File: config.mk
export PLATFORM = ihp-sg13g2
export DESIGN_NAME = spi_arbiter
export DESIGN_NICKNAME = d
export VERILOG_FILES = /design/src/rtl/spi_pkg.sv /design/src/rtl/spi_rr_pick.sv /design/src/rtl/spi_arbiter.sv
export SDC_FILE = /design/constraint.sdc
export NUM_CORES = 1
export LEC_CHECK = 0
export ABC_AREA = 1
export BUFFER_PORTS_ARGS = -buffer_cell sg13g2_buf_2
export CAP_MARGIN = 0
export CORE_AREA = 20 20 135 138
export CTS_CLUSTER_SIZE = 5
export DETAILED_ROUTE_END_ITERATION = 8
export DIE_AREA = 0 0 155 158
export PLACE_DENSITY = 0.78
export SLEW_MARGIN = 20
export SYNTH_ARGS = -nofsm -noshare
export SYNTH_HDL_FRONTEND = slang
export SYNTH_SLANG_ARGS = --single-unit
File: constraint.sdc
create_clock -name clk -period 1.4 [get_ports clk]
set_input_delay 0.07 -clock clk [delete_from_list [all_inputs] [get_ports clk]]
set_output_delay 0.07 -clock clk [all_outputs]
set_load 0.005 [all_outputs]
File: src/rtl/spi_pkg.sv
// Shared encodings for the SPI requester arbiter: FSM states, mode bits, byte width.
package spi_pkg;

    localparam int unsigned BYTE_W = 8;
    localparam int unsigned MODE_W = 2;

    typedef enum logic [2:0] {
        ST_IDLE  = 3'd0,
        ST_SETUP = 3'd1,
        ST_START = 3'd2,
        ST_WAIT  = 3'd3,
        ST_HOLD  = 3'd4,
        ST_GAP   = 3'd5
    } state_t;

    typedef struct packed {
        logic cpol;
        logic cpha;
    } spi_mode_t;

endpackage

File: src/rtl/spi_rr_pick.sv
// Round-robin encoder: first set request at or after ptr, wrapping at NUM_REQ.
module spi_rr_pick #(
    parameter int unsigned NUM_REQ = 4,
    parameter int unsigned IW      = $clog2(NUM_REQ)
) (
    input  logic [NUM_REQ-1:0] req,
    input  logic [IW-1:0]      ptr,
    output logic [IW-1:0]      grant_idx_c,
    output logic               grant_vld_c
);

    always_comb begin
        int j;
        grant_vld_c = 1'b0;
        grant_idx_c = '0;
        j           = 0;
        for (int i = 0; i < int'(NUM_REQ); i++) begin
            j = int'(ptr) + i;
            if (j >= int'(NUM_REQ)) j = j - int'(NUM_REQ);
            if (!grant_vld_c && req[j[IW-1:0]]) begin
                grant_vld_c = 1'b1;
                grant_idx_c = IW'(j);
            end
        end
    end

endmodule

File: src/rtl/spi_arbiter.sv
// Round-robin sharing of one SPI byte engine between NUM_REQ clients, with
// chip-select ownership, setup/gap timing, burst hold and timeout abort.
module spi_arbiter
    import spi_pkg::*;
#(
    parameter int unsigned NUM_REQ      = 4,
    parameter int unsigned SETUP_CYCLES = 2,
    parameter int unsigned GAP_CYCLES   = 4,
    parameter int unsigned TIMEOUT      = 1023
) (
    input  logic                        clk,
    input  logic                        reset,
    input  logic [NUM_REQ-1:0]          req,
    input  logic [BYTE_W*NUM_REQ-1:0]   req_data,
    input  logic [MODE_W*NUM_REQ-1:0]   req_mode,
    input  logic [NUM_REQ-1:0]          req_last,
    output logic [NUM_REQ-1:0]          ack,
    output logic                        err,
    output logic [BYTE_W-1:0]           rd_data,
    output logic [NUM_REQ-1:0]          cs_n,
    output logic                        m_start,
    output logic [BYTE_W-1:0]           m_data_wr,
    output logic                        m_polarity,
    output logic                        m_phase,
    input  logic                        m_done,
    input  logic [BYTE_W-1:0]           m_data_rd,
    output logic                        busy
);

    localparam int unsigned IW = $clog2(NUM_REQ);
    localparam int unsigned CW = $clog2(SETUP_CYCLES + GAP_CYCLES + 1);
    localparam int unsigned TW = $clog2(TIMEOUT + 1);

    state_t              state_q, state_d;
    logic [IW-1:0]       owner_q, owner_d;
    logic [IW-1:0]       rr_q, rr_d;
    logic [CW-1:0]       cnt_q, cnt_d;
    logic [TW-1:0]       tcnt_q, tcnt_d;
    logic                last_q, last_d;
    spi_mode_t           mode_q, mode_d;
    logic [BYTE_W-1:0]   data_d, rd_data_d;
    logic [NUM_REQ-1:0]  ack_d, cs_n_d;
    logic                err_d, m_start_d, busy_d;
    logic [IW-1:0]       pick_idx_c;
    logic                pick_vld_c;

    logic [BYTE_W-1:0]   data_arr [NUM_REQ];
    spi_mode_t           mode_arr [NUM_REQ];

    for (genvar g = 0; g < NUM_REQ; g++) begin : g_unpack
        assign data_arr[g] = req_data[g*BYTE_W +: BYTE_W];
        assign mode_arr[g] = spi_mode_t'(req_mode[g*MODE_W +: MODE_W]);
    end

    spi_rr_pick #(.NUM_REQ(NUM_REQ), .IW(IW)) u_pick (
        .req         (req),
        .ptr         (rr_q),
        .grant_idx_c (pick_idx_c),
        .grant_vld_c (pick_vld_c)
    );

    assign m_polarity = mode_q.cpol;
    assign m_phase    = mode_q.cpha;

    // State register
    always_ff @(posedge clk or negedge reset) begin
        if (!reset) state_q <= ST_IDLE;
        else        state_q <= state_d;
    end

    // Next-state logic; HOLD waits one cycle after ack so the client can update req
    always_comb begin
        state_d = state_q;
        case (state_q)
            ST_IDLE:  if (pick_vld_c) state_d = ST_SETUP;
            ST_SETUP: if (cnt_q == CW'(SETUP_CYCLES - 1)) state_d = ST_START;
            ST_START: state_d = ST_WAIT;
            ST_WAIT: begin
                if (m_done)                             state_d = last_q ? ST_GAP : ST_HOLD;
                else if (tcnt_q == TW'(TIMEOUT - 1))    state_d = ST_GAP;
            end
            ST_HOLD:  if (ack == '0) state_d = req[owner_q] ? ST_START : ST_GAP;
            ST_GAP:   if (cnt_q == CW'(GAP_CYCLES - 1)) state_d = ST_IDLE;
            default:  state_d = ST_IDLE;
        endcase
    end

    // Next values of the registered outputs and datapath
    always_comb begin
        owner_d   = owner_q;
        rr_d      = rr_q;
        last_d    = last_q;
        mode_d    = mode_q;
        data_d    = m_data_wr;
        rd_data_d = rd_data;
        ack_d     = '0;
        err_d     = 1'b0;
        cnt_d     = (state_d == state_q) ? cnt_q + CW'(1) : '0;
        tcnt_d    = (state_q == ST_WAIT) ? tcnt_q + TW'(1) : '0;
        case (state_q)
            ST_IDLE: if (pick_vld_c) begin
                owner_d = pick_idx_c;
                last_d  = req_last[pick_idx_c];
                mode_d  = mode_arr[pick_idx_c];
                data_d  = data_arr[pick_idx_c];
            end
            ST_WAIT: begin
                if (m_done) begin
                    rd_data_d      = m_data_rd;
                    ack_d[owner_q] = 1'b1;
                end else if (state_d == ST_GAP) begin
                    rd_data_d      = '0;
                    ack_d[owner_q] = 1'b1;
                    err_d          = 1'b1;
                end
            end
            ST_HOLD: if (state_d == ST_START) begin
                last_d = req_last[owner_q];
                data_d = data_arr[owner_q];
            end
            ST_GAP: if (state_d == ST_IDLE) begin
                rr_d = (owner_q == IW'(NUM_REQ - 1)) ? '0 : owner_q + IW'(1);
            end
            default: ;
        endcase
        m_start_d = (state_d == ST_START);
        busy_d    = (state_d != ST_IDLE);
        cs_n_d    = '1;
        if (state_d inside {ST_SETUP, ST_START, ST_WAIT, ST_HOLD}) cs_n_d[owner_d] = 1'b0;
    end

    // Datapath and output registers
    always_ff @(posedge clk or negedge reset) begin
        if (!reset) begin
            owner_q   <= '0;
            rr_q      <= '0;
            cnt_q     <= '0;
            tcnt_q    <= '0;
            last_q    <= 1'b0;
            mode_q    <= '0;
            m_data_wr <= '0;
            rd_data   <= '0;
            ack       <= '0;
            err       <= 1'b0;
            cs_n      <= '1;
            m_start   <= 1'b0;
            busy      <= 1'b0;
        end else begin
            owner_q   <= owner_d;
            rr_q      <= rr_d;
            cnt_q     <= cnt_d;
            tcnt_q    <= tcnt_d;
            last_q    <= last_d;
            mode_q    <= mode_d;
            m_data_wr <= data_d;
            rd_data   <= rd_data_d;
            ack       <= ack_d;
            err       <= err_d;
            cs_n      <= cs_n_d;
            m_start   <= m_start_d;
            busy      <= busy_d;
        end
    end

endmodule

==> results.sh, run 1 <==
export IMPL_crit_fanout=8
export IMPL_setup_violations=16
export IMPL_ys_warn_count=1
export IMPL_pin_count=88
export IMPL_synth_cell_types=26
export IMPL_drtIter0Drc=211
export IMPL_finalHoldViolCount=0
export IMPL_ys_seq_area_share_pct=42.15
export IMPL_fmax_mhz=657.7
export IMPL_syn_nets=523
export IMPL_drt_wl_total_um=14430
export IMPL_fin_nets=690
export IMPL_grt_pass1_wl_um=21760
export IMPL_area_growth_syn_to_layout_pct=30.35
export IMPL_ys_top_cells_by_count="87 x nand2_1, 75 x inv_1, 63 x nor2_1"
export IMPL_yosysTopAreaCell="dfrbpq_1"
export IMPL_failed_checks="negative setup slack"
export IMPL_clk_pin_slew_worst_paths_ns=0.05
export IMPL_drv_slew=0
export IMPL_die_x_um=155
export IMPL_dr_pass1_iters=4
export IMPL_cts_root_buf="buf_4"
export IMPL_critical_path_class="reg -> reg"
export IMPL_core_um2=13010
export IMPL_clockBufferDepth=2
export IMPL_initial_core_util_pct=44.67
export IMPL_min_path_cells=3
export IMPL_antenna_found_initial=0
export IMPL_gp_congestion=0.5932
export IMPL_p_leak_nw=382.4
export IMPL_grt_util_all_layers_pct=7.895
export IMPL_ir_worst_vdd_mv=21.03
export IMPL_min_from="m_data_rd[5]"
export IMPL_drt_metal2_wl_um=7420
export IMPL_slowest_delay_ns=0.20
export IMPL_worstHoldPathType="in -> reg"
export IMPL_synth_cells=464
export IMPL_r2r_start="rr_q[0]"
export IMPL_die_area_um2=24490
export IMPL_period_needed_ns=1.520
export IMPL_synth_most_common_cell="nand2_1"
export IMPL_holdPathEnd="rd_data[5]"
export IMPL_yosys_area_top_type_share_pct=42.15
export IMPL_synth_area_leaders="dfrbpq_1 42%, nand2_1 11%, nand3_1 9.7%"
export IMPL_dp_hpwl_um=11090
export IMPL_slew_headroom_pct=91.53
export IMPL_metal3_length_um=6211
export IMPL_tritoncts="built"
export IMPL_ff2ff_path_depth=13
export IMPL_r2r_setup_slack_ns=-0.12
export IMPL_grt_pass1_vias=3503
export IMPL_place_ws_ns=-0.08025
export IMPL_drv_fanout=0
export IMPL_vias_per_cell=5.643
export IMPL_critPathCaptureType="flip-flop"
export IMPL_synth_top_flop_cell="dfrbpq_1"
export IMPL_htree_levels=3
export IMPL_grt_setup_unrepaired="yes"
export IMPL_drt_wirelength_per_cell_um=22.73
export IMPL_grt_max_degree=9
export IMPL_ys_seq_elements=50
export IMPL_ant_nets=0
export IMPL_postLayoutSetupSlackWorst_ns=-0.1205
export IMPL_diodes=0
export IMPL_tightest_slew_ns=0.2124
export IMPL_nWellTaps=0
export IMPL_row_count=30
export IMPL_vias=3583
export IMPL_synthesis_area_um2=5812
export IMPL_wl_metal4_um=801
export IMPL_insertion_delay_ns=0.24
export IMPL_drc_errors=0
export IMPL_finalPower_mw=7.971
export IMPL_p_per_area_nw_per_um2=1052
export IMPL_r2r_end="m_data_wr[7]"
export IMPL_status="finished with violations"
export IMPL_cap_violations=0
export IMPL_drive_gt1_share_pct=27.24
export IMPL_die_y_um=158
export IMPL_port_buffers=87
export IMPL_clock_sinks=50
export IMPL_cp_cell_sequence="buf_8 > xnor2_1 > nand2_2 > nand2_2 > o21ai_1 > buf_4 > buf_1 > buf_1 > nand3_1 > nand3_1 > nand3_1 > nand2_2 > nand2_1"
export IMPL_path_buf_inv=4
export IMPL_finalClockSkew_ns=0.009997
export IMPL_syn_avg_cell_area_um2=12.52
export IMPL_start_kind="flip-flop"
export IMPL_path_delay_family="buffers and inverters"
export IMPL_cts_made_buffers=9
export IMPL_cp_slowest_cell="dfrbpq_2"
export IMPL_grt_ovfl_total=0
export IMPL_required_ns=1.53
export IMPL_post_route_period_util_pct=108.6
export IMPL_crit_arrival_ns=1.65
==> cell usage in the layout, fill, tap and decap left out, types with 6 or more instances in the layout <==
master and count:
buf_2 94, inv_1 77, nand2_1 71, nand3_1 62, buf_1 58, nor2_1 51
dfrbpq_1 48, nand2_2 24, nor3_1 18, o21ai_1 18, nor2_2 16, a21oi_1 11
nand2b_1 11, buf_4 11, buf_8 11, a22oi_1 10, inv_2 6
==> worst max path at each step <==
stage,depth (start not counted),endpoint,startpoint
after CTS,12,last_q,rr_q[0]
after global placement,13,m_data_wr[5],rr_q[0]
final,13,m_data_wr[7],rr_q[0]
after floorplan,17,last_q,rr_q[0]
after global routing,15,m_data_wr[7],rr_q[0]
after detailed placement,15,m_polarity,rr_q[0]
==> layer usage <==
metal	track usage (%)	vias up	share of wire, %
Metal1	-	1854	-
Metal2	20.27	1592	51
Metal3	12.09	137	43
Metal4	0.3682	0	5.5
Metal5	0	-	0
==> registers in the layout, summed over array words and instances (netlist names) <==
register    count
ack             4
busy            1
cnt_q           3
cs_n            4
err             1
last_q          1
m_data_wr       8
m_phase         1
m_polarity      1
m_start         1
owner_q         2
rd_data         8
rr_q            2
state_q         3
tcnt_q         10
==> cells by family (layout without fill, tap and decap cells) <==
| kind of cell | after synthesis | after routing | share of synthesized area (%) |
|---|---|---|---|
| buffers and inverters | 92 | 263 | 10.58 |
| flip-flops | 50 | 50 | 42.15 |
| XOR/XNOR | 4 | 4 | 0.9991 |
| AND/OR/NAND/NOR | 278 | 278 | 39.72 |
| AO/OA/AOI/OAI | 40 | 40 | 6.550 |
==> cell type report <==
cell class	instances	area, um^2
Fill cell	732	5434
Clock inverter	6	32.66
Multi-Input combinational cell	322	2872
Timing Repair Buffer	169	1628
Clock buffer	9	130.6
Inverter	79	459.0
Sequential cell	50	2453
==> per-stage QoR <==
stage	instance area [um^2]	hold WS (ns)	TNS [ns]	utilization [%]	instances
after floorplan	5812	0.1670	0	-	464
final	7575	0.01266	-0.9630	58.23	635
after detailed placement	6904	0.2482	-0.6277	53.07	592
after global routing	7575	0.003206	-2.681	58.23	635
after global placement	6904	0.2485	-0.1040	53.07	592
after CTS	7421	0.001561	-0.1706	57.04	628
==> worst register-to-register path, delay by kind of cell, from the launching register on <==
family,cells,stage delay (ns)
buffers and inverters,4,0.44
xor gates and xnor gates,1,0.16
DFF,1,0.20
and+or+nand+nor,7,0.44
AOI/OAI and AO/OA,1,0.17
==> where the power goes <==
group	internal, mW	switching (mW)
registers	2.64	0.190
clock network	0.250	0.314
logic	2.10	2.48
==> repair_timing <==
action / in CTS / in global routing
endpoints found under the setup margin: 18 / 23
hold buffers: 3 / 1
resized for setup: 27 / 26
hold endpoints to repair: 3 / 1
pin swaps: 43 / 29
setup buffers: 19 / 7
gates cloned: 0 / 0
Power figures use the tool's default switching activity.
==> run 2: changes to the inputs <==
--- a/config.mk
+++ b/config.mk
@@ -8,10 +8,10 @@
 export ABC_AREA = 1
 export BUFFER_PORTS_ARGS = -buffer_cell sg13g2_buf_2
 export CAP_MARGIN = 0
-export CORE_AREA = 20 20 135 138
+export CORE_AREA = 20 20 168 113
 export CTS_CLUSTER_SIZE = 5
 export DETAILED_ROUTE_END_ITERATION = 8
-export DIE_AREA = 0 0 155 158
+export DIE_AREA = 0 0 188 133
 export PLACE_DENSITY = 0.78
 export SLEW_MARGIN = 20
 export SYNTH_ARGS = -nofsm -noshare
==> run 2 against run 1 <==
Against the previous run: clock power up 48%; sequential power up 2%; total power up 6.8%; critical path depth down 2; largest cell class unchanged; via count down 0.73%; sequential share of layout area down 0.31 points; sequential cell count unchanged; combinational power up 4.8%; highest routed layer unchanged; the run still ends with negative setup slack unresolved; first-iteration DRC count down 11%; clock-buffer cell count unchanged; setup slack better by 0.014 ns.
==> results.sh, run 2 (synthesis results as in run 1) <==
export IMPL_grt_util_all_layers_pct=7.889
export IMPL_status="finished with violations"
export IMPL_crit_arrival_ns=1.57
export IMPL_die_area_um2=25000
export IMPL_crit_fanout=8
export IMPL_die_y_um=133
export IMPL_drive_gt1_share_pct=28.44
export IMPL_grt_pass1_wl_um=23070
export IMPL_antenna_found_initial=0
export IMPL_grt_max_degree=9
export IMPL_cts_made_buffers=9
export IMPL_drt_wirelength_per_cell_um=23.37
export IMPL_pin_count=88
export IMPL_clk_pin_slew_worst_paths_ns=0.03
export IMPL_vias=3557
export IMPL_p_leak_nw=369.7
export IMPL_dr_pass1_iters=4
export IMPL_reg_largest_list="tcnt_q (10), m_data_wr (8), rd_data (8)"
export IMPL_path_delay_family="simple AND/OR/NAND/NOR gates"
export IMPL_drt_metal2_wl_um=7245
export IMPL_drv_fanout=0
export IMPL_num_fill_cells=715
export IMPL_grt_pass1_vias=3695
export IMPL_metal3_length_um=6798
export IMPL_dp_hpwl_um=11600
export IMPL_setup_violations=21
export IMPL_hold_buffers=0
export IMPL_insertion_delay_ns=0.18
export IMPL_fmax_mhz=663.6
export IMPL_final_common_cell="buf_2"
export IMPL_top_register="tcnt_q"
export IMPL_post_route_period_util_pct=107.6
export IMPL_drc_errors=0
export IMPL_nWellTaps=0
export IMPL_drtIter0Drc=188
export IMPL_ir_worst_vdd_mv=45.63
export IMPL_grt_setup_unrepaired="yes"
export IMPL_finalHoldViolCount=0
export IMPL_register_area_um2=2453
export IMPL_period_needed_ns=1.507
export IMPL_required_ns=1.46
export IMPL_clock_sinks=50
export IMPL_row_count=23
export IMPL_final_cell_mix="98 x buf_2, 78 x inv_1, 66 x nand2_1, 62 x nand3_1, 55 x nor2_1"
export IMPL_vias_per_cell=5.619
export IMPL_largest_reg_flops=10
export IMPL_diodes=0
export IMPL_worstHoldPathType="in -> reg"
export IMPL_grt_ovfl_total=0
export IMPL_gp_congestion=0.5523
export IMPL_slowest_delay_ns=0.25
export IMPL_drt_wl_total_um=14790
export IMPL_wl_metal4_um=747
export IMPL_port_buffers=87
export IMPL_slew_headroom_pct=89.55
export IMPL_die_x_um=188
export IMPL_multi_input_area_um2=2885
export IMPL_initial_core_util_pct=45.21
export IMPL_drv_slew=0
export IMPL_failed_checks="negative setup slack"
export IMPL_cp_cell_sequence="xnor2_1 > nor2_2 > buf_1 > o21ai_1 > nand3_1 > buf_4 > buf_8 > nand3_1 > nand3_1 > nand2_2 > nand2_2"
export IMPL_utilization_pct=59.50
export IMPL_cp_slowest_cell="dfrbpq_2"
export IMPL_place_ws_ns=-0.1198
export IMPL_cap_violations=0
export IMPL_critPathMostFrequentCell="nand3_1"
export IMPL_critical_path_class="reg -> reg"
export IMPL_path_buf_inv=3
export IMPL_tritoncts="built"
export IMPL_start_kind="flip-flop"
export IMPL_cts_root_buf="buf_8"
export IMPL_postLayoutSetupSlackWorst_ns=-0.1068
export IMPL_p_per_area_nw_per_um2=1113
export IMPL_area_growth_syn_to_layout_pct=31.60
export IMPL_ant_nets=0
export IMPL_finalClockSkew_ns=0.004435
export IMPL_core_um2=12850
export IMPL_fin_nets=688
export IMPL_clockBufferDepth=2
export IMPL_htree_levels=3
export IMPL_critPathCaptureType="flip-flop"
export IMPL_tightest_slew_ns=0.2620
run 2: per-stage QoR:
stage | TNS (ns) | hold slack, ns | power, mW | area, um^2 | instances
detailed placement | -1.340 | 0.2482 | 6.585 | 6946 | 597
global route | -3.315 | 0.05368 | 9.083 | 7648 | 633
floorplan | 0 | 0.1670 | 5.235 | 5812 | 464
finish | -1.189 | 0.06382 | 8.509 | 7648 | 633
global placement | -0.1772 | 0.2422 | 6.428 | 6946 | 597
CTS | -0.003031 | 0.05142 | 7.868 | 7376 | 621
run 2: where the power goes:
part / switching [mW] / internal [mW] / total (mW)
registers: 0.231 / 2.65 / 2.88
logic: 2.53 / 2.27 / 4.80
clock network: 0.349 / 0.486 / 0.835
total: 3.11 / 5.40 / 8.51
run 2: timing repair:
item                                    CTS  global route
endpoints found under the setup margin   19            26
hold endpoints to repair                  0             0
resized for setup                        23            40
pin swaps                                13            33
gates cloned                              0             0
setup buffers                             9            15
run 2: tightest hold or removal path: stages:
cell	delay, ns
buf_2	0.06
nand3_1	0.04
o21ai_1	0.04
run 2: layout make-up:
cell class	count	area share, %
Multi-Input combinational cell	322	37.72
Clock buffer	9	2.776
Clock inverter	6	0.4270
Sequential cell	50	32.08
Inverter	79	5.979
Timing Repair Buffer	167	21.02
run 2: path summary, 6_finish.rpt:
kind | start | endpoint | slack, ns | depth (start not counted)
hold reg to reg | last_q | last_q | 0.30 | 2
hold / removal | m_data_rd[3] | rd_data[3] | 0.06 | 3
min in group asynchronous | reset | tcnt_q[7] | 0.13 | 1
setup reg to reg | rr_q[0] | m_data_wr[1] | -0.11 | 11
max in group asynchronous | reset | cs_n[1] | 0.82 | 3
setup / recovery | rr_q[0] | m_data_wr[1] | -0.11 | 11
run 2: layer usage:
metal / part of all wire, % / GRT usage (%) / vias up
Metal3: 46 / 13.13 / 134
Metal5: 0 / 0 / -
Metal2: 49 / 18.78 / 1571
Metal4: 5.1 / 0.3829 / 0
Metal1: - / - / 1852
==> run 3: changes to the inputs <==
==> constraint.sdc (replaced) <==
create_clock -name clk -period 1.4 [get_ports clk]
set_input_delay 0.21 -clock clk [delete_from_list [all_inputs] [get_ports clk]]
set_output_delay 0.21 -clock clk [all_outputs]
set_load 0.005 [all_outputs]
==> run 3 against run 2 <==
Against the previous run: the flow still finishes with violations (negative setup slack); sequential share of layout area is 0.18 points lower; first-iteration DRC count is 51% higher; setup slack worse by 0.033 ns; clock-buffer cell count stayed put; total power is 1.1% lower; register-to-register slack worse by 0.03 ns; critical endpoint is now m_data_wr[2].
==> results.sh, run 3 (synthesis results as in run 1) <==
export IMPL_status="finished with violations"
export IMPL_failed_checks="negative setup slack"
export IMPL_drt_wl_total_um=14620
export IMPL_initial_core_util_pct=45.21
export IMPL_grt_pass1_vias=3702
export IMPL_cap_violations=0
export IMPL_num_fill_cells=721
export IMPL_wl_metal4_um=581
export IMPL_tns_ns=-1.665
export IMPL_drv_fanout=0
export IMPL_antenna_found_initial=0
export IMPL_power_frac_seq_pct=34.1
export IMPL_swShare_pct=36.41
export IMPL_insertion_delay_ns=0.17
export IMPL_r2r_end="m_data_wr[2]"
export IMPL_nWellTaps=0
export IMPL_drt_wirelength_per_cell_um=22.73
export IMPL_period_needed_ns=1.540
export IMPL_hold_buffers=0
export IMPL_pin_count=88
export IMPL_vias_per_cell=5.563
export IMPL_gp_congestion=0.5544
export IMPL_drive_gt1_share_pct=26.91
export IMPL_core_um2=12850
export IMPL_worstHoldPathType="in -> reg"
export IMPL_top_register="tcnt_q"
export IMPL_port_buffers=87
export IMPL_cts_made_buffers=9
export IMPL_ant_nets=0
export IMPL_ir_worst_vdd_mv=20.57
export IMPL_grt_max_degree=9
export IMPL_fmax_mhz=649.3
export IMPL_post_route_period_util_pct=110.0
export IMPL_metal3_length_um=6724
export IMPL_die_area_um2=25000
export IMPL_tightest_slew_ns=0.2531
export IMPL_drv_slew=0
export IMPL_area_growth_syn_to_layout_pct=32.25
export IMPL_r2r_start="rr_q[0]"
export IMPL_combPwrFrac_pct=56.0
export IMPL_r2r_setup_slack_ns=-0.14
export IMPL_required_ns=1.46
export IMPL_layout_cells_non_filler=643
export IMPL_crit_fanout=7
export IMPL_start_kind="flip-flop"
export IMPL_place_ws_ns=-0.1518
export IMPL_p_sw_mw=3.065
export IMPL_grt_util_all_layers_pct=7.831
export IMPL_register_area_um2=2451
export IMPL_die_y_um=133
export IMPL_min_from="m_data_rd[6]"
export IMPL_fin_nets=698
export IMPL_critPathCaptureType="flip-flop"
export IMPL_clkPwrFrac_pct=9.8
export IMPL_crit_arrival_ns=1.60
export IMPL_clockBufferDepth=2
export IMPL_finalHoldViolCount=0
export IMPL_vias=3577
export IMPL_clock_sinks=50
export IMPL_die_x_um=188
export IMPL_critical_path_class="reg -> reg"
export IMPL_diodes=0
export IMPL_slew_headroom_pct=89.90
export IMPL_ff2ff_path_depth=16
export IMPL_reg_largest_list="tcnt_q (10), m_data_wr (8), rd_data (8)"
export IMPL_finalClockSkew_ns=0.003310
export IMPL_clk_pin_slew_worst_paths_ns=0.03
export IMPL_cts_root_buf="buf_8"
export IMPL_htree_levels=3
export IMPL_row_count=23
export IMPL_grt_ovfl_total=0
export IMPL_setup_violations=19
export IMPL_final_common_cell="buf_2"
export IMPL_grt_setup_unrepaired="yes"
export IMPL_dr_pass1_iters=4
export IMPL_holdPathEnd="rd_data[6]"
export IMPL_tritoncts="built"
export IMPL_final_cell_mix="97 x buf_2, 78 x inv_1, 71 x nand2_1, 67 x buf_1, 62 x nand3_1"
export IMPL_drc_errors=0
export IMPL_grt_pass1_wl_um=23060
export IMPL_hold_slack_ns=0.2109
export IMPL_p_leak_nw=367.4
export IMPL_largest_reg_flops=10
export IMPL_postLayoutSetupSlackWorst_ns=-0.1401
export IMPL_multi_input_area_um2=2874
export IMPL_dp_cells=605
export IMPL_drt_metal2_wl_um=7303
export IMPL_p_per_area_nw_per_um2=1095
export IMPL_drtIter0Drc=283
export IMPL_min_path_cells=3
export IMPL_p_int_mw=5.353
export IMPL_dp_hpwl_um=11680
run 3: cell types whose count changed in the layout (fill, tap and decap cells not counted), moves of 4 or more:
cell     previous run  this run
buf_8              21        17
buf_1              54        67
nand2_2            29        24
nand2_1            66        71
run 3: how the worst max path moves through the flow:
stage,startpoint,to,slack [ns],cells after the start
after floorplan,rr_q[0],last_q,0.11,17
after global placement,req[2],rr_q[0],-0.06,14
after detailed placement,rr_q[0],cs_n[0],-0.15,13
after CTS,rr_q[0],cs_n[0],-0.07,14
after global routing,rr_q[0],m_data_wr[0],-0.24,14
final,rr_q[0],m_data_wr[2],-0.14,16
run 3: what timing repair did:
action | CTS | global route
endpoints found under the hold margin | 0 | 0
pin swaps | 16 | 32
cloned | 0 | 0
gates resized for setup | 29 | 30
setup buffers | 13 | 15
endpoints found under the setup margin | 21 | 28
run 3: final cells by class:
cell class | instances | area share [%]
Clock inverter | 6 | 0.4249
Sequential cell | 50 | 31.89
Inverter | 79 | 5.949
Clock buffer | 9 | 2.762
Multi-Input combinational cell | 322 | 37.39
Timing Repair Buffer | 177 | 21.58
run 3: critical path, stage by stage, from the launching register on:
cell      delay (ns)
dfrbpq_2        0.24
buf_1           0.10
nand2_1         0.09
nand2_2         0.07
nor2_2          0.04
buf_1           0.06
o21ai_1         0.13
buf_1           0.12
nand2_2         0.08
buf_8           0.11
buf_2           0.08
buf_8           0.07
nand2_2         0.03
nand3_1         0.07
nand3_1         0.05
nand2_1         0.05
nand2_1         0.03
run 3: per-stage QoR:
stage | instance area (um^2) | total power [mW] | util [%]
floorplan | 5812 | 5.235 | -
global placement | 6991 | 6.435 | 54.39
detailed placement | 6991 | 6.611 | 54.39
CTS | 7466 | 7.932 | 58.09
global route | 7686 | 9.008 | 59.80
finish | 7686 | 8.418 | 59.80
run 3: routing by layer:
layer / vias to the layer above / share of wire (%) / GRT usage (%)
Metal4: 2 / 4.0 / 0.2370
Metal3: 107 / 46 / 13.09
Metal5: - / 0.048 / 0
Metal2: 1598 / 50 / 18.71
Metal1: 1870 / - / -
run 3: power groups by stage:
stage / sequential (mW) / combinational, mW / clock, mW
final: 2.87 / 4.72 / 0.829
after global placement: 2.87 / 3.57 / 0
after global routing: 2.90 / 5.22 / 0.887
after detailed placement: 2.87 / 3.74 / 0
after floorplan: 2.81 / 2.43 / 0
after CTS: 2.86 / 4.22 / 0.850
